==> config.mk <==
export PLATFORM = asap7
export DESIGN_NAME = spi_slave_burst_controller
export DESIGN_NICKNAME = d
export VERILOG_FILES = /design/src/rtl/spi_slave_burst_controller.sv
export SDC_FILE = /design/constraint.sdc
export NUM_CORES = 1
export LEC_CHECK = 0
export BUFFER_PORTS_ARGS = -buffer_cell BUFx4_ASAP7_75t_R
export CORE_ASPECT_RATIO = 1.25
export CORE_MARGIN = 2
export CORE_UTILIZATION = 30
export CORNER = BC
export DETAILED_ROUTE_END_ITERATION = 7
export PLACE_DENSITY = 0.57
export REMOVE_ABC_BUFFERS = 1
export SYNTH_ARGS = -nofsm -noshare
export SYNTH_HDL_FRONTEND = slang
export SYNTH_SLANG_ARGS = --single-unit
export TNS_END_PERCENT = 5
==> constraint.sdc <==
# times in ps, capacitances in fF
create_clock -name sclk -period 1210 [get_ports sclk]
set_input_delay 0 -clock sclk [delete_from_list [all_inputs] [get_ports sclk]]
set_output_delay 0 -clock sclk [all_outputs]
set_load 2 [all_outputs]
==> src/rtl/spi_slave_burst_controller.sv <==
// SPI slave command/burst controller: decodes commands, drives bus
// strobes with address auto-increment/wrap, owns config/status regs.
module spi_slave_burst_controller #(
  parameter int ADDR_WIDTH = 24,
  parameter int DATA_WIDTH = 32,
  parameter logic [7:0] DUMMY_CYCLES = 8'd7,
  parameter logic [DATA_WIDTH-1:0] UNDERRUN_DATA = '0,
  localparam int RX_WIDTH =
    (ADDR_WIDTH > DATA_WIDTH) ? ADDR_WIDTH : DATA_WIDTH
) (
  input  logic                  sclk,
  input  logic                  sys_rst,
  input  logic                  cs,
  output logic [7:0]            rx_counter,
  output logic                  rx_counter_upd,
  input  logic [RX_WIDTH-1:0]   rx_data,
  input  logic                  rx_data_valid,
  output logic [7:0]            tx_counter,
  output logic                  tx_counter_upd,
  output logic [DATA_WIDTH-1:0] tx_data,
  output logic                  tx_data_valid,
  input  logic                  tx_done,
  output logic                  ctrl_rd_wr,
  output logic [ADDR_WIDTH-1:0] ctrl_addr,
  output logic                  ctrl_addr_valid,
  output logic [DATA_WIDTH-1:0] ctrl_data_rx,
  output logic                  ctrl_data_rx_valid,
  input  logic [DATA_WIDTH-1:0] ctrl_data_tx,
  input  logic                  ctrl_data_tx_valid,
  output logic                  ctrl_data_tx_ready,
  output logic [15:0]           wrap_length,
  output logic                  underrun
);

  localparam logic [7:0] AW_M1 = 8'(ADDR_WIDTH - 1);
  localparam logic [7:0] DW_M1 = 8'(DATA_WIDTH - 1);
  localparam logic [ADDR_WIDTH-1:0] STEP =
    ADDR_WIDTH'(DATA_WIDTH / 8);

  typedef enum logic [2:0] {
    S_CMD,
    S_ADDR,
    S_DUMMY,
    S_DATA_RX,
    S_DATA_TX,
    S_REG_RX,
    S_REG_TX,
    S_IGNORE
  } state_t;

  state_t state_q, state_d;

  logic                  is_read_q, is_read_d;
  logic [1:0]            reg_sel_q, reg_sel_d;
  logic [ADDR_WIDTH-1:0] base_q, base_d;
  logic [ADDR_WIDTH-1:0] offset_q, offset_d;
  logic [ADDR_WIDTH-1:0] addr_q, addr_d;
  logic                  addr_vld_q, addr_vld_d;
  logic [7:0]            rx_cnt_q, rx_cnt_d;
  logic [7:0]            tx_cnt_q, tx_cnt_d;
  logic                  tx_upd_q, tx_upd_d;
  logic [DATA_WIDTH-1:0] tx_data_q, tx_data_d;
  logic                  pop_q, pop_d;
  logic                  tx_done_q;
  logic [7:0]            dummy_q, dummy_d;
  logic [15:0]           wrap_q, wrap_d;
  logic                  underrun_q, underrun_d;

  logic                  rx_upd;
  logic                  wr_strobe;
  logic                  mem_load;
  logic                  reg_load;
  logic                  advance;
  logic                  set_ur;
  logic                  clr_ur;
  logic [7:0]            cmd;
  logic [7:0]            reg_rd;
  logic [ADDR_WIDTH-1:0] offset_inc;
  logic [ADDR_WIDTH-1:0] offset_nxt;

  assign cmd = rx_data[7:0];

  always_comb begin
    reg_rd = 8'h00;
    unique case (cmd[1:0])
      2'd0: reg_rd = dummy_q;
      2'd1: reg_rd = wrap_q[7:0];
      2'd2: reg_rd = wrap_q[15:8];
      2'd3: reg_rd = {7'b0, underrun_q};
    endcase
  end

  // Wrap is relative to the burst base, not address-aligned.
  always_comb begin
    offset_inc = offset_q + STEP;
    offset_nxt = offset_inc;
    if (wrap_q != 16'd0 &&
        32'(offset_inc) >= 32'(wrap_q))
      offset_nxt = '0;
  end

  always_comb begin
    state_d    = state_q;
    is_read_d  = is_read_q;
    reg_sel_d  = reg_sel_q;
    rx_cnt_d   = rx_cnt_q;
    dummy_d    = dummy_q;
    wrap_d     = wrap_q;
    rx_upd     = 1'b0;
    wr_strobe  = 1'b0;
    mem_load   = 1'b0;
    reg_load   = 1'b0;
    advance    = 1'b0;
    clr_ur     = 1'b0;
    unique case (state_q)
      S_CMD: begin
        if (rx_data_valid) begin
          unique case (1'b1)
            cmd == 8'h02: begin
              state_d   = S_ADDR;
              is_read_d = 1'b0;
              rx_cnt_d  = AW_M1;
              rx_upd    = 1'b1;
            end
            cmd == 8'h0B: begin
              state_d   = S_ADDR;
              is_read_d = 1'b1;
              rx_cnt_d  = AW_M1;
              rx_upd    = 1'b1;
            end
            cmd[7:2] == 6'b000100: begin
              state_d   = S_REG_RX;
              reg_sel_d = cmd[1:0];
              rx_cnt_d  = 8'd7;
              rx_upd    = 1'b1;
            end
            cmd[7:2] == 6'b001000: begin
              state_d   = S_REG_TX;
              reg_sel_d = cmd[1:0];
              reg_load  = 1'b1;
            end
            default: state_d = S_IGNORE;
          endcase
        end
      end
      S_ADDR: begin
        if (rx_data_valid) begin
          rx_upd = 1'b1;
          if (is_read_q) begin
            state_d  = S_DUMMY;
            rx_cnt_d = dummy_q;
          end else begin
            state_d  = S_DATA_RX;
            rx_cnt_d = DW_M1;
          end
        end
      end
      S_DUMMY: begin
        if (rx_data_valid) begin
          state_d  = S_DATA_TX;
          mem_load = 1'b1;
        end
      end
      S_DATA_RX: begin
        if (rx_data_valid) begin
          wr_strobe = 1'b1;
          advance   = 1'b1;
          rx_cnt_d  = DW_M1;
          rx_upd    = 1'b1;
        end
      end
      S_DATA_TX: begin
        if (tx_done_q) begin
          advance  = 1'b1;
          mem_load = 1'b1;
        end
      end
      S_REG_RX: begin
        if (rx_data_valid) begin
          unique case (reg_sel_q)
            2'd0: dummy_d = cmd;
            2'd1: wrap_d[7:0] = cmd;
            2'd2: wrap_d[15:8] = cmd;
            2'd3: clr_ur = cmd[0];
          endcase
          state_d  = S_CMD;
          rx_cnt_d = 8'd7;
          rx_upd   = 1'b1;
        end
      end
      S_REG_TX: begin
        if (tx_done_q)
          state_d = S_CMD;
      end
      S_IGNORE: state_d = S_IGNORE;
    endcase
  end

  always_comb begin
    base_d     = base_q;
    offset_d   = offset_q;
    addr_d     = addr_q;
    addr_vld_d = 1'b0;
    tx_cnt_d   = tx_cnt_q;
    tx_upd_d   = 1'b0;
    tx_data_d  = tx_data_q;
    pop_d      = 1'b0;
    set_ur     = 1'b0;
    if (state_q == S_ADDR && rx_data_valid) begin
      base_d     = rx_data[ADDR_WIDTH-1:0];
      offset_d   = '0;
      addr_d     = rx_data[ADDR_WIDTH-1:0];
      addr_vld_d = 1'b1;
    end
    if (advance) begin
      offset_d   = offset_nxt;
      addr_d     = base_q + offset_nxt;
      addr_vld_d = 1'b1;
    end
    if (mem_load) begin
      tx_upd_d = 1'b1;
      tx_cnt_d = DW_M1;
      if (ctrl_data_tx_valid) begin
        tx_data_d = ctrl_data_tx;
        pop_d     = 1'b1;
      end else begin
        tx_data_d = UNDERRUN_DATA;
        set_ur    = 1'b1;
      end
    end
    if (reg_load) begin
      tx_upd_d  = 1'b1;
      tx_cnt_d  = 8'd7;
      tx_data_d = DATA_WIDTH'(reg_rd);
    end
    // A same-cycle set wins over a software clear.
    underrun_d = set_ur ? 1'b1 :
                 clr_ur ? 1'b0 : underrun_q;
  end

  always_ff @(posedge sclk) begin
    if (sys_rst || cs)
      state_q <= S_CMD;
    else
      state_q <= state_d;
  end

  always_ff @(posedge sclk) begin
    if (sys_rst || cs) begin
      is_read_q  <= 1'b0;
      reg_sel_q  <= 2'd0;
      base_q     <= '0;
      offset_q   <= '0;
      addr_q     <= '0;
      addr_vld_q <= 1'b0;
      rx_cnt_q   <= 8'd7;
      tx_cnt_q   <= 8'd0;
      tx_upd_q   <= 1'b0;
      tx_data_q  <= '0;
      pop_q      <= 1'b0;
      tx_done_q  <= 1'b0;
    end else begin
      is_read_q  <= is_read_d;
      reg_sel_q  <= reg_sel_d;
      base_q     <= base_d;
      offset_q   <= offset_d;
      addr_q     <= addr_d;
      addr_vld_q <= addr_vld_d;
      rx_cnt_q   <= rx_cnt_d;
      tx_cnt_q   <= tx_cnt_d;
      tx_upd_q   <= tx_upd_d;
      tx_data_q  <= tx_data_d;
      pop_q      <= pop_d;
      tx_done_q  <= tx_done;
    end
  end

  // Deselect keeps the register file; only reset clears it.
  always_ff @(posedge sclk) begin
    if (sys_rst) begin
      dummy_q    <= DUMMY_CYCLES;
      wrap_q     <= 16'd0;
      underrun_q <= 1'b0;
    end else if (!cs) begin
      dummy_q    <= dummy_d;
      wrap_q     <= wrap_d;
      underrun_q <= underrun_d;
    end
  end

  assign rx_counter         = rx_cnt_q;
  assign rx_counter_upd     = rx_upd & ~cs & ~sys_rst;
  assign tx_counter         = tx_cnt_q;
  assign tx_counter_upd     = tx_upd_q;
  assign tx_data            = tx_data_q;
  assign tx_data_valid      = tx_upd_q;
  assign ctrl_rd_wr         = (state_q == S_DUMMY) ||
                              (state_q == S_DATA_TX);
  assign ctrl_addr          = addr_q;
  assign ctrl_addr_valid    = addr_vld_q;
  assign ctrl_data_rx       = rx_data[DATA_WIDTH-1:0];
  assign ctrl_data_rx_valid = wr_strobe & ~cs & ~sys_rst;
  assign ctrl_data_tx_ready = pop_q;
  assign wrap_length        = wrap_q;
  assign underrun           = underrun_q;

endmodule

# == After elaboration in Yosys (flattened, before gate mapping) ==
# Cells that the tools add are included.
# classes
add_sub_neg,2
multipliers,0
n_div,0
magnitude_cmp,1
eq_ne,24
shift,0
mux,50
n_bitwise,7
reduce_logical,28
# op_table
cell,count
24-bit 2-to-1 mux,5
8-bit one-hot mux with 4 select lines,2
8-bit 2-to-1 mux,7
32-bit 2-to-1 mux,1
24-bit adder,1
24-bit by 3-bit adder with 24-bit output (second input constant),1
24-bit by 16-bit >= comparator with 1-bit output,1
1-bit 2-to-1 mux,21
3-bit 2-to-1 mux,7
3-bit one-hot mux with 6 select lines,1
8-bit one-hot mux with 2 select lines,1
16-bit nonzero test,1
3-bit equality test (second input constant),4
2-bit inequality test (second input constant),6
4-bit AND reduction,3
6-bit AND reduction,2
3-bit one-hot mux with 3 select lines,1
2-bit equality test (second input constant),4
8-bit by 2-bit equality test with 1-bit output (second input constant),1
8-bit by 4-bit equality test with 1-bit output (second input constant),1
1-bit one-hot mux with 2 select lines,4
2-bit nonzero test,4
2-bit OR reduction,4
3-bit by 2-bit equality test with 1-bit output (second input constant),2
other kinds (16),27
# totals
register_bits,151
latch_bits,0
ramBits,0
romBits,0
input_bits,70
mem_count,0

# == Logic depth before layout (Yosys ltp) ==
# Gate-level depths: netlist of run 1.
# logic_depth
depth_word,7
ltp_mapped,19
mapped_depth_nobuf,15

# == Least setup slack after synthesis of run 1 ==
# Ideal clock, no wire load.
# synth_timing
path_kind,reg-to-reg
startpoint,register offset_q[3]
endpoint,"register addr_q[23], in the netlist ctrl_addr[23]"
arrival_ps,458.8
required_time_ps,1199.9
slack_ps,741.1
stages_incl_launch_ff,19
n_path_buf,3
synth_period_minus_slack_ps,468.9
cell_sequence,DFFHQNx1 -> BUFx6f -> OR5x1 -> BUFx3 -> OR4x1 -> OR4x1 -> OR3x2 -> XNOR2x1 -> AND5x2 -> OR2x6 -> BUFx6f -> OA211x2 -> OR4x1 -> OR4x1 -> AND2x2 -> OA211x2 -> OA21x2 -> XNOR2x1 -> OA211x2
# synth_between
elab_chain_len,6
# synth_lines
item,line_no,source
"start, declared",56,"logic [ADDR_WIDTH-1:0] offset_q, offset_d;"
"start signal, assigned",266,offset_q <= offset_d;
24-bit by 3-bit adder with 24-bit output *,95,offset_inc = offset_q + STEP;
24-bit by 16-bit >= comparator with 1-bit output,98,32'(offset_inc) >= 32'(wrap_q))
1-bit logical AND,97,if (wrap_q != 16'd0 &&
24-bit 2-to-1 mux *,97,
24-bit adder *,217,addr_d = base_q + offset_nxt;
24-bit 2-to-1 mux *,215,if (advance) begin
"end signal, assigned",267,addr_q <= addr_d;
"end, declared",57,"logic [ADDR_WIDTH-1:0] addr_q, addr_d;"
# Mark *: on every way between the ends. The rest lies on a longest branch, timed or not.
# A chain may end at the register's enable or synchronous reset.

# == Final worst setup path of run 1 ==
# layout_timing
startpoint,register offset_q[2]
endpoint,"register addr_q[15], in the netlist ctrl_addr[15]"
# The elaborated chain is that of the path after synthesis.

==> results of run 1 <==
[layer usage]
layer	track usage, %	vias up	share of wire, %
M7	0	-	0
M6	0.08572	0	0.064
M4	2.472	194	7.9
M5	2.485	8	4.9
M1	-	5102	-
M3	17.16	682	53
M2	15.06	7280	35
[registers in the layout, indices dropped and copies added, names as in the netlist]
name	cells
tx_data	32
base_q	24
ctrl_addr	24
offset_q	24
wrap_length	16
dummy_q	8
rx_counter	8
state_q	3
reg_sel_q	2
tx_counter	2
ctrl_addr_valid	1
ctrl_data_tx_ready	1
is_read_q	1
tx_counter_upd	1
tx_done_q	1
underrun	1
[final cells by class]
type / instances / area [µm²]
fillers: 2482 / 314.4
multi-input cells: 891 / 96.37
flip-flops and latches: 149 / 43.45
repair buffers: 410 / 35.36
inverters: 145 / 6.342
clock buffers: 20 / 6.255
well taps: 186 / 5.424
clock inverters: 12 / 2.129
tie cells: 3 / 0.1312
[power by group through the flow]
stage | clock network [mW] | registers, mW | logic (mW)
4_1_cts | 0.261 | 0.190 | 0.0494
6_report | 0.259 | 0.190 | 0.0493
5_1_grt | 0.268 | 0.190 | 0.0514
3_5_place_dp | 0 | 0.196 | 0.0375
2_1_floorplan | 0 | 0.195 | 0.0188
3_3_place_gp | 0 | 0.196 | 0.0375
[Yosys cell counts (all sizes together) (2+ instances only)]
library cell  instances
OR5                   3
INV                 145
AOI221                2
BUF                 127
OR3                  74
OA21                 50
OAI21                16
NOR3                  2
NOR2                 39
AOI211                2
AO221                12
AO222                 5
OR2                  47
AND2                 99
XNOR2                61
DFFHQN              149
OR4                  22
AND4                 16
AOI22                 7
OA31                  2
AO22                 33
OA211                81
OA33                  2
AND3                 36
MAJ                  17
OAI22                12
AOI21                38
NAND2                91
AO21                 68
XOR2                 15
AND5                  7
OA22                 13
NAND3                 3
AO32                 14
[critical path: cells and delay by family (launching register included)]
kind	cells	cell delay, ps
AO/OA/AOI/OAI	4	169
XOR/XNOR	2	30
buffers and inverters	1	14
flip-flops	1	62
AND/OR/NAND/NOR	8	298
[worst paths after layout]
kind / depth (start not counted) / slack [ps] / end / startpoint
setup / recovery: 15 / 610 / ctrl_addr[15]$_SDFFE_PP0P_ / offset_q[2]$_SDFFE_PP0P_
setup reg to reg: 15 / 610 / ctrl_addr[15]$_SDFFE_PP0P_ / offset_q[2]$_SDFFE_PP0P_
hold / removal: 0 / 0.05 / ctrl_data_rx[24] / rx_data[24]
hold reg to reg: 1 / 33 / rx_counter[7]$_SDFFE_PP0P_ / dummy_q[7]$_SDFFE_PP0P_
[through the flow]
stage	worst slack (ps)	instances	power (mW)
6_report	610.3	1816	0.4977
5_1_grt	593.2	1816	0.5091
4_1_cts	618.3	1816	0.5006
3_5_place_dp	616.4	1559	0.2330
3_3_place_gp	605.8	1558	0.2330
2_1_floorplan	646.8	1188	0.2141
[cell families after synthesis]
family | synth area share [%]
AOI/OAI and AO/OA | 26.96
DFF | 27.90
buffers and inverters | 10.18
xor gates and xnor gates | 7.884
and+or+nand+nor | 25.62
adders and majority gates | 1.433
other | 0.02809
==> impl_results.html, run 1 <==
<table>
<tr><th>Metric</th><th>Value</th></tr>
<tr><th colspan="2">Synth</th></tr>
<tr><td>Synth Area per Inst</td><td>0.1186 µm²</td></tr>
<tr><td>Ys Warns</td><td>1</td></tr>
<tr><td>Async set-reset flop share out of synthesis</td><td>0%</td></tr>
<tr><td>Number of synthesized register bits</td><td>149</td></tr>
<tr><td>Post-synthesis cell type count</td><td>46</td></tr>
<tr><td>Number of standard cells after synthesis</td><td>1313</td></tr>
<tr><td>Most area-hungry cell type in the Yosys netlist</td><td>DFFHQNx1</td></tr>
<tr><td>Summed instance area of the synthesized netlist</td><td>155.7 µm²</td></tr>
<tr><td>Area fraction of the dominant cell type after synthesis</td><td>27.90%</td></tr>
<tr><td>Cells taking the most area after synthesis</td><td>DFFHQNx1 28%, OA211x2 6.1%, XNOR2x2 5.7%, BUFx2 5.6%, AND2x2 5.6%</td></tr>
<tr><td>Sequential fraction of the synthesis area</td><td>27.90%</td></tr>
<tr><td>Dominant register cell in the synthesized netlist</td><td>DFFHQNx1</td></tr>
<tr><th colspan="2">STA</th></tr>
<tr><td>Slew Viols, Final</td><td>0</td></tr>
<tr><td>Number of hold violations in the final report</td><td>0</td></tr>
<tr><td>Final total negative setup slack</td><td>0 ps</td></tr>
<tr><td>Worst Skew</td><td>8.818 ps</td></tr>
<tr><td>RSZ-0062 raised after global routing</td><td>false</td></tr>
<tr><td>Hold slack</td><td>0.05444 ps</td></tr>
<tr><td>Final period util</td><td>49.56%</td></tr>
<tr><td>Tmin final</td><td>599.7 ps</td></tr>
<tr><td>Slew @ Worst Pin</td><td>210.1 ps</td></tr>
<tr><td>FMAX</td><td>1.667 GHz</td></tr>
<tr><td>Final setup viols</td><td>0</td></tr>
<tr><td>Worst slew slack as a fraction of its limit</td><td>34.34%</td></tr>
<tr><th colspan="2">Clock network</th></tr>
<tr><td>Clock sink count</td><td>149</td></tr>
<tr><td>Cell at the root of the clock tree</td><td>BUFx8</td></tr>
<tr><td>Clock buffers created by TritonCTS</td><td>17</td></tr>
<tr><td>Number of hold-repair buffers added at the cts stage</td><td>225</td></tr>
<tr><td>Post-cts gate resize count</td><td>0</td></tr>
<tr><td>Maximum root-to-sink buffer count</td><td>2</td></tr>
<tr><td>H-tree Lvls</td><td>4</td></tr>
<tr><td>Clock slew at the register clock pins of the worst setup and hold paths</td><td>10 ps</td></tr>
<tr><td>Clock latency at the later pin of the worst-skew pair</td><td>65 ps</td></tr>
<tr><td>CTS tree</td><td>done</td></tr>
<tr><td>Setup Fix Bufs, Post-CTS</td><td>0</td></tr>
<tr><th colspan="2">Pwr</th></tr>
<tr><td>Max VDD drop</td><td>1.379 mV</td></tr>
<tr><td>Cell internal power dissipation</td><td>0.3732 mW</td></tr>
<tr><td>Proportion of power drawn by combinational gates</td><td>9.9%</td></tr>
<tr><td>Power density normalized to cell area</td><td>2546 mW/mm²</td></tr>
<tr><td>Switching fraction of total power</td><td>24.98%</td></tr>
<tr><td>Leakage component of the power</td><td>142.1 nW</td></tr>
<tr><td>Sequential Power Share</td><td>38.1%</td></tr>
<tr><td>Clock power frac</td><td>51.9%</td></tr>
<tr><td>Psw</td><td>0.1243 mW</td></tr>
<tr><th colspan="2">Global route</th></tr>
<tr><td>Wire length of the first global-routing pass</td><td>6.929 mm</td></tr>
<tr><td>Via count of the first global-routing pass</td><td>12300</td></tr>
<tr><td>Pin count of the biggest net entering global routing</td><td>62</td></tr>
<tr><td>Combined global-route utilization of all metal layers</td><td>7.721%</td></tr>
<tr><td>Overflow left after global routing</td><td>0</td></tr>
<tr><th colspan="2">Floorplan</th></tr>
<tr><td>Core Box Area</td><td>509.8 µm²</td></tr>
<tr><td>Horizontal die dimension</td><td>24.38 µm</td></tr>
<tr><td>Die outline area</td><td>718.4 µm²</td></tr>
<tr><td>Rows</td><td>93</td></tr>
<tr><td>Starting utilization of the core area</td><td>30.54%</td></tr>
<tr><td>Die Ht</td><td>29.47 µm</td></tr>
<tr><td>Boundary Pins</td><td>198</td></tr>
<tr><th colspan="2">Critical path</th></tr>
<tr><td>Critical path's largest stage delay</td><td>86 ps</td></tr>
<tr><td>Sort of element at the start of the critical path</td><td>register</td></tr>
<tr><td>Critical path start-end classification</td><td>reg2reg</td></tr>
<tr><td>CP required</td><td>1266 ps</td></tr>
<tr><td>Cells along the critical path</td><td>OR5x1 -&gt; OR4x1 -&gt; OR4x1 -&gt; OR3x2 -&gt; XNOR2x1 -&gt; AND5x2 -&gt; AO21x1 -&gt; AOI22x1 -&gt; OR4x1 -&gt; AND2x2 -&gt; OA211x2 -&gt; XNOR2x1 -&gt; AO221x1 -&gt; BUFx2 -&gt; AND2x2</td></tr>
<tr><td>Master of the slowest instance on the critical path</td><td>AO21x1</td></tr>
<tr><td>Sort of element at the end of the critical path</td><td>register</td></tr>
<tr><td>Arrival time worst endpoint</td><td>656 ps</td></tr>
<tr><td>Crit path top cell by count</td><td>OR4x1</td></tr>
<tr><td>Biggest fanout along the worst timing path</td><td>31</td></tr>
<tr><th colspan="2">Layout</th></tr>
<tr><td>Most common cell after layout, fill and taps aside</td><td>BUFx2</td></tr>
<tr><td>Synth-to-layout area growth</td><td>25.52%</td></tr>
<tr><td>Fraction of final layout cells sized beyond drive strength 1</td><td>51.17%</td></tr>
<tr><td>Core occupancy in the finished layout</td><td>38.34%</td></tr>
<tr><td>Nets</td><td>1687</td></tr>
<tr><td>Highest-count cells in the layout ignoring fill and taps</td><td>226 x BUFx2, 178 x BUFx4, 149 x DFFHQNx1</td></tr>
<tr><td>Inserted Diodes</td><td>0</td></tr>
<tr><td>Final instance area</td><td>195.5 µm²</td></tr>
<tr><th colspan="2">Routing</th></tr>
<tr><td>First-pass detailed-route iteration total</td><td>4</td></tr>
<tr><td>M3 WL</td><td>2.452 mm</td></tr>
<tr><td>Detailed router's first-iteration violation count</td><td>314</td></tr>
<tr><td>Total detailed-routing wirelength</td><td>4.656 mm</td></tr>
<tr><td>Average routed wire per standard cell</td><td>2.564 µm</td></tr>
<tr><td>Wl on M2</td><td>1.607 mm</td></tr>
<tr><td>Remaining antenna violation count</td><td>0</td></tr>
<tr><td>Residual DRC count</td><td>0</td></tr>
<tr><td>Post-detailed-route via-to-cell ratio</td><td>7.305</td></tr>
<tr><td>Total via count in the routed design</td><td>13270</td></tr>
<tr><td>WL M4</td><td>367 µm</td></tr>
<tr><th colspan="2">Placed design</th></tr>
<tr><td>Routability congestion estimate from global placement</td><td>0.6107</td></tr>
<tr><td>Count of input and output buffers</td><td>178</td></tr>
<tr><td>Post-Place Cell Area</td><td>170.7 µm²</td></tr>
<tr><td>Half-perimeter wire length after detailed placement</td><td>3.359 mm</td></tr>
<tr><th colspan="2">Job</th></tr>
<tr><td>Max-capacitance violation count</td><td>0</td></tr>
<tr><th colspan="2">Hold path</th></tr>
<tr><td>Hold Crit Class</td><td>in2out</td></tr>
<tr><th colspan="2">Status</th></tr>
<tr><td>Result of the run</td><td>completed</td></tr>
</table>
Power figures use the tool's default switching activity.
==> run 2: changes to the inputs <==
ABC_AREA = 1   (was default)
PLACE_DENSITY = 0.58   (was 0.57)
clock period = 520 ps   (was 1210 ps; I/O delays follow)
==> run 2 against run 1 <==
  * Clock power rose by 130%
  * Final cell count rose by 13%
  * Core utilization rose by 0.29 points
  * Critical endpoint is now ctrl_addr[14]$_SDFFE_PP0P_
  * Largest cell class unchanged
  * Largest power group unchanged
  * Highest routed layer unchanged
==> impl_results.html, run 2 <==
<table>
<tr><th>Metric</th><th>Value</th></tr>
<tr><th colspan="2">Routing</th></tr>
<tr><td>Average routed wire per standard cell</td><td>2.302 µm</td></tr>
<tr><td>Post-detailed-route via-to-cell ratio</td><td>6.639</td></tr>
<tr><td>M3 WL</td><td>2.530 mm</td></tr>
<tr><td>WL M4</td><td>407 µm</td></tr>
<tr><td>Remaining antenna violation count</td><td>0</td></tr>
<tr><td>First-pass detailed-route iteration total</td><td>4</td></tr>
<tr><td>Detailed router's first-iteration violation count</td><td>166</td></tr>
<tr><td>Top routing layer in use</td><td>M6</td></tr>
<tr><td>Total via count in the routed design</td><td>13600</td></tr>
<tr><td>Wl on M2</td><td>1.664 mm</td></tr>
<tr><td>Total detailed-routing wirelength</td><td>4.717 mm</td></tr>
<tr><td>Residual DRC count</td><td>0</td></tr>
<tr><th colspan="2">Global route</th></tr>
<tr><td>Overflow left after global routing</td><td>0</td></tr>
<tr><td>Combined global-route utilization of all metal layers</td><td>7.392%</td></tr>
<tr><td>Wire length of the first global-routing pass</td><td>7.156 mm</td></tr>
<tr><td>Pin count of the biggest net entering global routing</td><td>47</td></tr>
<tr><td>Via count of the first global-routing pass</td><td>13200</td></tr>
<tr><th colspan="2">Clock network</th></tr>
<tr><td>CTS tree</td><td>done</td></tr>
<tr><td>Clock sink count</td><td>149</td></tr>
<tr><td>Cell at the root of the clock tree</td><td>BUFx8</td></tr>
<tr><td>Clock latency at the later pin of the worst-skew pair</td><td>70 ps</td></tr>
<tr><td>H-tree Lvls</td><td>4</td></tr>
<tr><td>Maximum root-to-sink buffer count</td><td>2</td></tr>
<tr><td>Clock buffers created by TritonCTS</td><td>17</td></tr>
<tr><td>Clock slew at the register clock pins of the worst setup and hold paths</td><td>11 ps</td></tr>
<tr><th colspan="2">Critical path</th></tr>
<tr><td>Biggest fanout along the worst timing path</td><td>10</td></tr>
<tr><td>Master of the slowest instance on the critical path</td><td>DFFHQNx1</td></tr>
<tr><td>Sort of element at the start of the critical path</td><td>register</td></tr>
<tr><td>Reg2Reg Depth</td><td>24</td></tr>
<tr><td>Crit path top cell by count</td><td>NAND2x2</td></tr>
<tr><td>Critical path start-end classification</td><td>reg2reg</td></tr>
<tr><td>Sort of element at the end of the critical path</td><td>register</td></tr>
<tr><td>Critical R2R Launch</td><td>offset_q[3]$_SDFFE_PP0P_</td></tr>
<tr><td>Launch point of the critical path</td><td>offset_q[3]$_SDFFE_PP0P_</td></tr>
<tr><td>Crit path to</td><td>ctrl_addr[14]$_SDFFE_PP0P_</td></tr>
<tr><td>Arrival time worst endpoint</td><td>531 ps</td></tr>
<tr><td>Worst reg2reg path endpoint</td><td>ctrl_addr[14]$_SDFFE_PP0P_</td></tr>
<tr><td>CP required</td><td>565 ps</td></tr>
<tr><td>Cells along the critical path</td><td>NOR2x2 -&gt; NAND2x2 -&gt; NOR2x2 -&gt; NAND2x2 -&gt; OAI21x1 -&gt; NAND2x2 -&gt; NOR2x2 -&gt; OAI21x1 -&gt; NOR2x1 -&gt; NOR2x1 -&gt; NAND2x1 -&gt; OAI21x1 -&gt; BUFx6f -&gt; BUFx3 -&gt; NAND3x2 -&gt; NAND2x2 -&gt; NOR2x2 -&gt; NAND2x2 -&gt; NOR2x2 -&gt; NAND2x2 -&gt; NAND2x2 -&gt; XOR2x2 -&gt; AO21x1 -&gt; AOI21x1</td></tr>
<tr><td>FF-to-FF setup slack</td><td>34 ps</td></tr>
<tr><td>Critical path's largest stage delay</td><td>50 ps</td></tr>
<tr><th colspan="2">Floorplan</th></tr>
<tr><td>Die outline area</td><td>771.8 µm²</td></tr>
<tr><td>Rows</td><td>97</td></tr>
<tr><td>Core Box Area</td><td>554.4 µm²</td></tr>
<tr><td>Boundary Pins</td><td>198</td></tr>
<tr><td>Die Ht</td><td>30.56 µm</td></tr>
<tr><td>Starting utilization of the core area</td><td>30.55%</td></tr>
<tr><td>Horizontal die dimension</td><td>25.25 µm</td></tr>
<tr><th colspan="2">Pwr</th></tr>
<tr><td>Leakage component of the power</td><td>150.0 nW</td></tr>
<tr><td>Psw</td><td>0.3098 mW</td></tr>
<tr><td>Switching fraction of total power</td><td>26.66%</td></tr>
<tr><td>Clock power frac</td><td>51.0%</td></tr>
<tr><td>Power density normalized to cell area</td><td>5425 mW/mm²</td></tr>
<tr><td>Sequential Power Share</td><td>38.0%</td></tr>
<tr><td>Max VDD drop</td><td>2.961 mV</td></tr>
<tr><td>Cell internal power dissipation</td><td>0.8519 mW</td></tr>
<tr><td>Proportion of power drawn by combinational gates</td><td>11.0%</td></tr>
<tr><th colspan="2">Layout</th></tr>
<tr><td>Synth-to-layout area growth</td><td>26.46%</td></tr>
<tr><td>Fraction of final layout cells sized beyond drive strength 1</td><td>40.86%</td></tr>
<tr><td>Nets</td><td>1912</td></tr>
<tr><td>Number of fill cells in the layout</td><td>2710</td></tr>
<tr><td>Highest-count cells in the layout ignoring fill and taps</td><td>261 x INVx1, 244 x BUFx2, 178 x BUFx4</td></tr>
<tr><td>Most common cell after layout, fill and taps aside</td><td>INVx1</td></tr>
<tr><td>Final standard cell count with taps included and fillers excluded</td><td>2049</td></tr>
<tr><td>Inserted Diodes</td><td>0</td></tr>
<tr><td>Flip-flop count of the largest register, all copies and words added</td><td>32</td></tr>
<tr><th colspan="2">Synth</th></tr>
<tr><td>Most frequent cell after synthesis</td><td>INVx1</td></tr>
<tr><td>Top cells by count, synth</td><td>262 x INVx1, 150 x NAND2x1, 149 x DFFHQNx1, 113 x AOI21x1, 108 x NOR2x1</td></tr>
<tr><td>Number of synthesized register bits</td><td>149</td></tr>
<tr><td>Synth Area per Inst</td><td>0.1153 µm²</td></tr>
<tr><td>Number of standard cells after synthesis</td><td>1469</td></tr>
<tr><td>Dominant register cell in the synthesized netlist</td><td>DFFHQNx1</td></tr>
<tr><td>Sequential fraction of the synthesis area</td><td>25.65%</td></tr>
<tr><td>Summed instance area of the synthesized netlist</td><td>169.4 µm²</td></tr>
<tr><td>Most area-hungry cell type in the Yosys netlist</td><td>DFFHQNx1</td></tr>
<tr><td>Post-synthesis cell type count</td><td>39</td></tr>
<tr><td>Cells taking the most area after synthesis</td><td>DFFHQNx1 26%, AOI21x1 7.8%, NAND2x1 7.7%, INVx1 6.8%, OAI21x1 6.4%</td></tr>
<tr><td>Async set-reset flop share out of synthesis</td><td>0%</td></tr>
<tr><td>Area fraction of the dominant cell type after synthesis</td><td>25.65%</td></tr>
<tr><td>Ys Warns</td><td>1</td></tr>
<tr><th colspan="2">Placed design</th></tr>
<tr><td>Number of placed cells counting well taps</td><td>1772</td></tr>
<tr><td>Half-perimeter wire length after detailed placement</td><td>3.611 mm</td></tr>
<tr><td>Count of input and output buffers</td><td>178</td></tr>
<tr><td>Routability congestion estimate from global placement</td><td>0.5989</td></tr>
<tr><th colspan="2">STA</th></tr>
<tr><td>Worst Skew</td><td>15.15 ps</td></tr>
<tr><td>Worst slew slack as a fraction of its limit</td><td>45.75%</td></tr>
<tr><td>Final period util</td><td>93.51%</td></tr>
<tr><td>Slew Viols, Final</td><td>0</td></tr>
<tr><td>Final setup viols</td><td>0</td></tr>
<tr><td>RSZ-0062 raised after global routing</td><td>false</td></tr>
<tr><td>Hold slack</td><td>0.05444 ps</td></tr>
<tr><td>Tmin final</td><td>486.3 ps</td></tr>
<tr><td>FMAX</td><td>2.057 GHz</td></tr>
<tr><td>Slew @ Worst Pin</td><td>173.6 ps</td></tr>
<tr><td>Number of hold violations in the final report</td><td>0</td></tr>
<tr><th colspan="2">Job</th></tr>
<tr><td>Max-capacitance violation count</td><td>0</td></tr>
<tr><th colspan="2">Hold path</th></tr>
<tr><td>Worst Min Path Start</td><td>rx_data[24]</td></tr>
<tr><td>Hold Crit Class</td><td>in2out</td></tr>
<tr><td>Number of instances on the worst hold path</td><td>0</td></tr>
<tr><th colspan="2">Status</th></tr>
<tr><td>Result of the run</td><td>completed</td></tr>
</table>
-- run 2: what timing repair did --
| item | 4_1_cts | 5_1_grt |
|---|---|---|
| resized for setup | 0 | 0 |
| setup buffers | 0 | 2 |
| endpoints found under the setup margin | 0 | 1 |
| hold buffers | 237 | 6 |
| endpoints found under the hold margin | 113 | 6 |
-- run 2: layout make-up --
type | count | area, µm² | area share (%)
clock inverters | 13 | 2.741 | 1.280
well taps | 194 | 5.657 | 2.641
repair buffers | 446 | 38.24 | 17.86
multi-input cells | 958 | 106.4 | 49.66
inverters | 267 | 11.77 | 5.494
flip-flops and latches | 149 | 43.45 | 20.29
tie cells | 3 | 0.1312 | 0.06127
clock buffers | 19 | 5.817 | 2.716
-- run 2: power by group through the flow --
stage               Combinational [mW]  Sequential, mW  Clock (mW)
floorplan                       0.0524           0.455           0
global placement                0.0988           0.455           0
detailed placement              0.0988           0.455           0
CTS                              0.127           0.442       0.597
global route                     0.134           0.441       0.616
finish                           0.128           0.442       0.592
-- run 2: stage by stage --
stage | utilization (%) | TNS (ps) | total power [mW] | setup WS, ps | instance area, µm²
final | 38.63 | 0 | 1.162 | 33.74 | 214.2
after CTS | 38.51 | 0 | 1.166 | 19.16 | 213.5
after floorplan | - | -4852 | 0.5070 | -180.9 | 161.7
after global routing | 38.63 | 0 | 1.191 | 14.70 | 214.2
after global placement | 33.85 | 0 | 0.5539 | 30.29 | 187.7
after detailed placement | 33.85 | 0 | 0.5539 | 25.61 | 187.7
-- run 2: critical path: cells and delay by family, from the launching register on --
family                 cells  cell delay [ps]
AO/OA/AOI/OAI              5               77
XOR/XNOR                   1               21
buffers and inverters      2               46
flip-flops                 1               50
AND/OR/NAND/NOR           16              262
-- run 2: cells by family after synthesis --
kind of cell | Yosys count | share of synthesized area, %
AND/OR/NAND/NOR | 474 | 30.04
AO/OA/AOI/OAI | 447 | 29.29
buffers and inverters | 361 | 11.52
flip-flops | 149 | 25.65
XOR/XNOR | 35 | 3.314
adder cells (fa/ha/maj) | 2 | 0.1550
other | 1 | 0.02583
-- run 2: metal layers --
layer | GRT usage (%) | vias up
M5 | 1.526 | 8
M7 | 0 | -
M1 | - | 5431
M2 | 13.98 | 7397
M3 | 16.73 | 644
M4 | 3.321 | 123
M6 | 0.07803 | 0
-- run 2: how the worst min path moves through the flow --
stage | end | slack, ps
2_1_floorplan | underrun$_SDFFE_PP0P_ | -5
3_3_place_gp | ctrl_data_rx[24] | 0.07
4_1_cts | tx_data[4]$_SDFFE_PP0P_ | 0.05
6_report | ctrl_data_rx[24] | 0.05
5_1_grt | ctrl_data_rx[30] | 0.06
3_5_place_dp | ctrl_data_rx[24] | 0.07
==> run 3: changes to the inputs <==
CAP_MARGIN = 25   (was default)
RECOVER_POWER = 100   (was default)
==> run 3 against run 2 <==
  * First-iteration DRC count fell by 6.0%
  * Largest power group unchanged
  * Sequential share of layout area is 0.051 points higher
  * Global-route usage unchanged
  * Clock-buffer cell count is the same
  * Largest cell class unchanged
==> impl_results.html, run 3 (same netlist as run 2, synthesis figures left out) <==
<table>
<tr><th>Metric</th><th>Value</th></tr>
<tr><th colspan="2">Clock network</th></tr>
<tr><td>Maximum root-to-sink buffer count</td><td>2</td></tr>
<tr><td>Cell at the root of the clock tree</td><td>BUFx8</td></tr>
<tr><td>Clock sink count</td><td>149</td></tr>
<tr><td>H-tree Lvls</td><td>4</td></tr>
<tr><td>Clock slew at the register clock pins of the worst setup and hold paths</td><td>11 ps</td></tr>
<tr><td>CTS tree</td><td>done</td></tr>
<tr><td>Clock latency at the later pin of the worst-skew pair</td><td>70 ps</td></tr>
<tr><td>Clock buffers created by TritonCTS</td><td>17</td></tr>
<tr><th colspan="2">Routing</th></tr>
<tr><td>M3 WL</td><td>2.530 mm</td></tr>
<tr><td>Average routed wire per standard cell</td><td>2.302 µm</td></tr>
<tr><td>First-pass detailed-route iteration total</td><td>4</td></tr>
<tr><td>Total detailed-routing wirelength</td><td>4.717 mm</td></tr>
<tr><td>Total via count in the routed design</td><td>13660</td></tr>
<tr><td>Post-detailed-route via-to-cell ratio</td><td>6.665</td></tr>
<tr><td>Detailed router's first-iteration violation count</td><td>156</td></tr>
<tr><td>Remaining antenna violation count</td><td>0</td></tr>
<tr><td>Residual DRC count</td><td>0</td></tr>
<tr><td>Wl on M2</td><td>1.661 mm</td></tr>
<tr><td>WL M4</td><td>410 µm</td></tr>
<tr><td>Top routing layer in use</td><td>M6</td></tr>
<tr><th colspan="2">Floorplan</th></tr>
<tr><td>Die Ht</td><td>30.56 µm</td></tr>
<tr><td>Starting utilization of the core area</td><td>30.55%</td></tr>
<tr><td>Die outline area</td><td>771.8 µm²</td></tr>
<tr><td>Rows</td><td>97</td></tr>
<tr><td>Boundary Pins</td><td>198</td></tr>
<tr><td>Horizontal die dimension</td><td>25.25 µm</td></tr>
<tr><td>Core Box Area</td><td>554.4 µm²</td></tr>
<tr><th colspan="2">STA</th></tr>
<tr><td>FMAX</td><td>2.025 GHz</td></tr>
<tr><td>Number of hold violations in the final report</td><td>0</td></tr>
<tr><td>Final period util</td><td>94.98%</td></tr>
<tr><td>Tmin final</td><td>493.9 ps</td></tr>
<tr><td>RSZ-0062 raised after global routing</td><td>false</td></tr>
<tr><td>Slew Viols, Final</td><td>0</td></tr>
<tr><td>Final setup viols</td><td>0</td></tr>
<tr><td>Slew @ Worst Pin</td><td>173.0 ps</td></tr>
<tr><td>Worst slew slack as a fraction of its limit</td><td>45.94%</td></tr>
<tr><td>Worst Skew</td><td>14.81 ps</td></tr>
<tr><th colspan="2">Critical path</th></tr>
<tr><td>Master of the slowest instance on the critical path</td><td>DFFHQNx1</td></tr>
<tr><td>Crit path buf inv count</td><td>4</td></tr>
<tr><td>Crit path top cell by count</td><td>NAND2x1</td></tr>
<tr><td>Arrival time worst endpoint</td><td>545 ps</td></tr>
<tr><td>CP required</td><td>571 ps</td></tr>
<tr><td>Critical path start-end classification</td><td>reg2reg</td></tr>
<tr><td>Biggest fanout along the worst timing path</td><td>10</td></tr>
<tr><td>CP top delay family</td><td>simple AND/OR/NAND/NOR gates</td></tr>
<tr><td>Critical path's largest stage delay</td><td>50 ps</td></tr>
<tr><td>Sort of element at the start of the critical path</td><td>register</td></tr>
<tr><td>Sort of element at the end of the critical path</td><td>register</td></tr>
<tr><th colspan="2">Job</th></tr>
<tr><td>Max-capacitance violation count</td><td>0</td></tr>
<tr><th colspan="2">Placed design</th></tr>
<tr><td>Routability congestion estimate from global placement</td><td>0.5989</td></tr>
<tr><td>Post-Place Cell Area</td><td>187.7 µm²</td></tr>
<tr><td>Count of input and output buffers</td><td>178</td></tr>
<tr><td>Half-perimeter wire length after detailed placement</td><td>3.611 mm</td></tr>
<tr><th colspan="2">Layout</th></tr>
<tr><td>Number of fill cells in the layout</td><td>2717</td></tr>
<tr><td>Fraction of final layout cells sized beyond drive strength 1</td><td>40.54%</td></tr>
<tr><td>Flip-flop count of the largest register, all copies and words added</td><td>32</td></tr>
<tr><td>Most common cell after layout, fill and taps aside</td><td>INVx1</td></tr>
<tr><td>Synth-to-layout area growth</td><td>26.14%</td></tr>
<tr><td>Final instance area</td><td>213.6 µm²</td></tr>
<tr><td>Inserted Diodes</td><td>0</td></tr>
<tr><td>Highest-count cells in the layout ignoring fill and taps</td><td>262 x INVx1, 251 x BUFx2, 178 x BUFx4</td></tr>
<tr><td>Nets</td><td>1912</td></tr>
<tr><td>Core occupancy in the finished layout</td><td>38.53%</td></tr>
<tr><th colspan="2">Global route</th></tr>
<tr><td>Overflow left after global routing</td><td>0</td></tr>
<tr><td>Pin count of the biggest net entering global routing</td><td>47</td></tr>
<tr><td>Wire length of the first global-routing pass</td><td>7.156 mm</td></tr>
<tr><td>Via count of the first global-routing pass</td><td>13200</td></tr>
<tr><td>Combined global-route utilization of all metal layers</td><td>7.392%</td></tr>
<tr><th colspan="2">Status</th></tr>
<tr><td>Result of the run</td><td>completed</td></tr>
<tr><th colspan="2">Hold path</th></tr>
<tr><td>Hold Crit Class</td><td>in2out</td></tr>
<tr><th colspan="2">Pwr</th></tr>
<tr><td>Max VDD drop</td><td>2.954 mV</td></tr>
<tr><td>Power density normalized to cell area</td><td>5439 mW/mm²</td></tr>
<tr><td>Leakage component of the power</td><td>149.2 nW</td></tr>
</table>
-- run 3: worst reg2reg max path: stages (launching register included) --
cell	delay (ps)
DFFHQNx1	50
NOR2x2	25
NAND2x2	27
NOR2x2	25
NAND2x1	24
OAI21x1	22
NAND2x2	20
NOR2x2	12
OAI21x1	20
NOR2x1	15
NOR2x1	10
NAND2x1	8
OAI21x1	11
BUFx6f	17
BUFx2	22
BUFx2	20
NAND3x2	13
INVx1	13
NOR2x1	10
AOI21x1	21
NAND2x1	16
NAND2x1	19
AND2x2	24
NOR2x2	10
AOI21x1	10
NAND2x1	10
AOI21x1	9
-- run 3: final cells by class --
class	count	area (µm²)	share of cell area (%)
flip-flops and latches	149	43.45	20.34
multi-input cells	958	105.9	49.59
inverters	267	11.75	5.501
well taps	194	5.657	2.648
clock buffers	19	5.817	2.723
tie cells	3	0.1312	0.06143
clock inverters	13	2.741	1.283
repair buffers	446	38.14	17.85
-- run 3: final timing paths --
kind | start | end | slack, ps | cells after the start
setup / recovery | offset_q[3]$_SDFFE_PP0P_ | ctrl_addr[21]$_SDFFE_PP0P_ | 26 | 26
hold / removal | rx_data[24] | ctrl_data_rx[24] | 0.05 | 0
hold reg to reg | rx_counter[1]$_SDFFE_PP1P_ | rx_counter[1]$_SDFFE_PP1P_ | 37 | 1
setup reg to reg | offset_q[3]$_SDFFE_PP0P_ | ctrl_addr[21]$_SDFFE_PP0P_ | 26 | 26
-- run 3: stage by stage --
step                      hold WS [ps]  cells  power (mW)  setup slack (ps)  setup TNS, ps
after floorplan                 -5.266   1377      0.5070            -180.9          -4852
after global placement         0.07348   1772      0.5539             30.29              0
after detailed placement       0.07348   1772      0.5539             25.61              0
after CTS                      0.05368   2041       1.166             19.16              0
after global routing           0.05792   2049       1.191             6.564              0
final                          0.05444   2049       1.162             26.09              0
-- run 3: where the power goes --
group,leakage (nW),internal [mW],total (mW),switching (mW)
Combinational,118,0.0654,0.128,0.0623
Clock,7.15,0.348,0.592,0.245
Sequential,24.3,0.439,0.442,0.00298
Total,149,0.852,1.16,0.310
-- run 3: routing by layer --
metal,up-vias,track usage [%]
M1,5432,-
M2,7452,13.98
M3,643,16.73
M4,122,3.321
M5,8,1.526
M6,0,0.07803
M7,-,0
-- run 3: timing repair --
action,CTS,global route
setup buffers,0,2
hold buffers,237,6
endpoints found under the hold margin,113,6
endpoints found under the setup margin,0,1
gates resized for setup,0,0
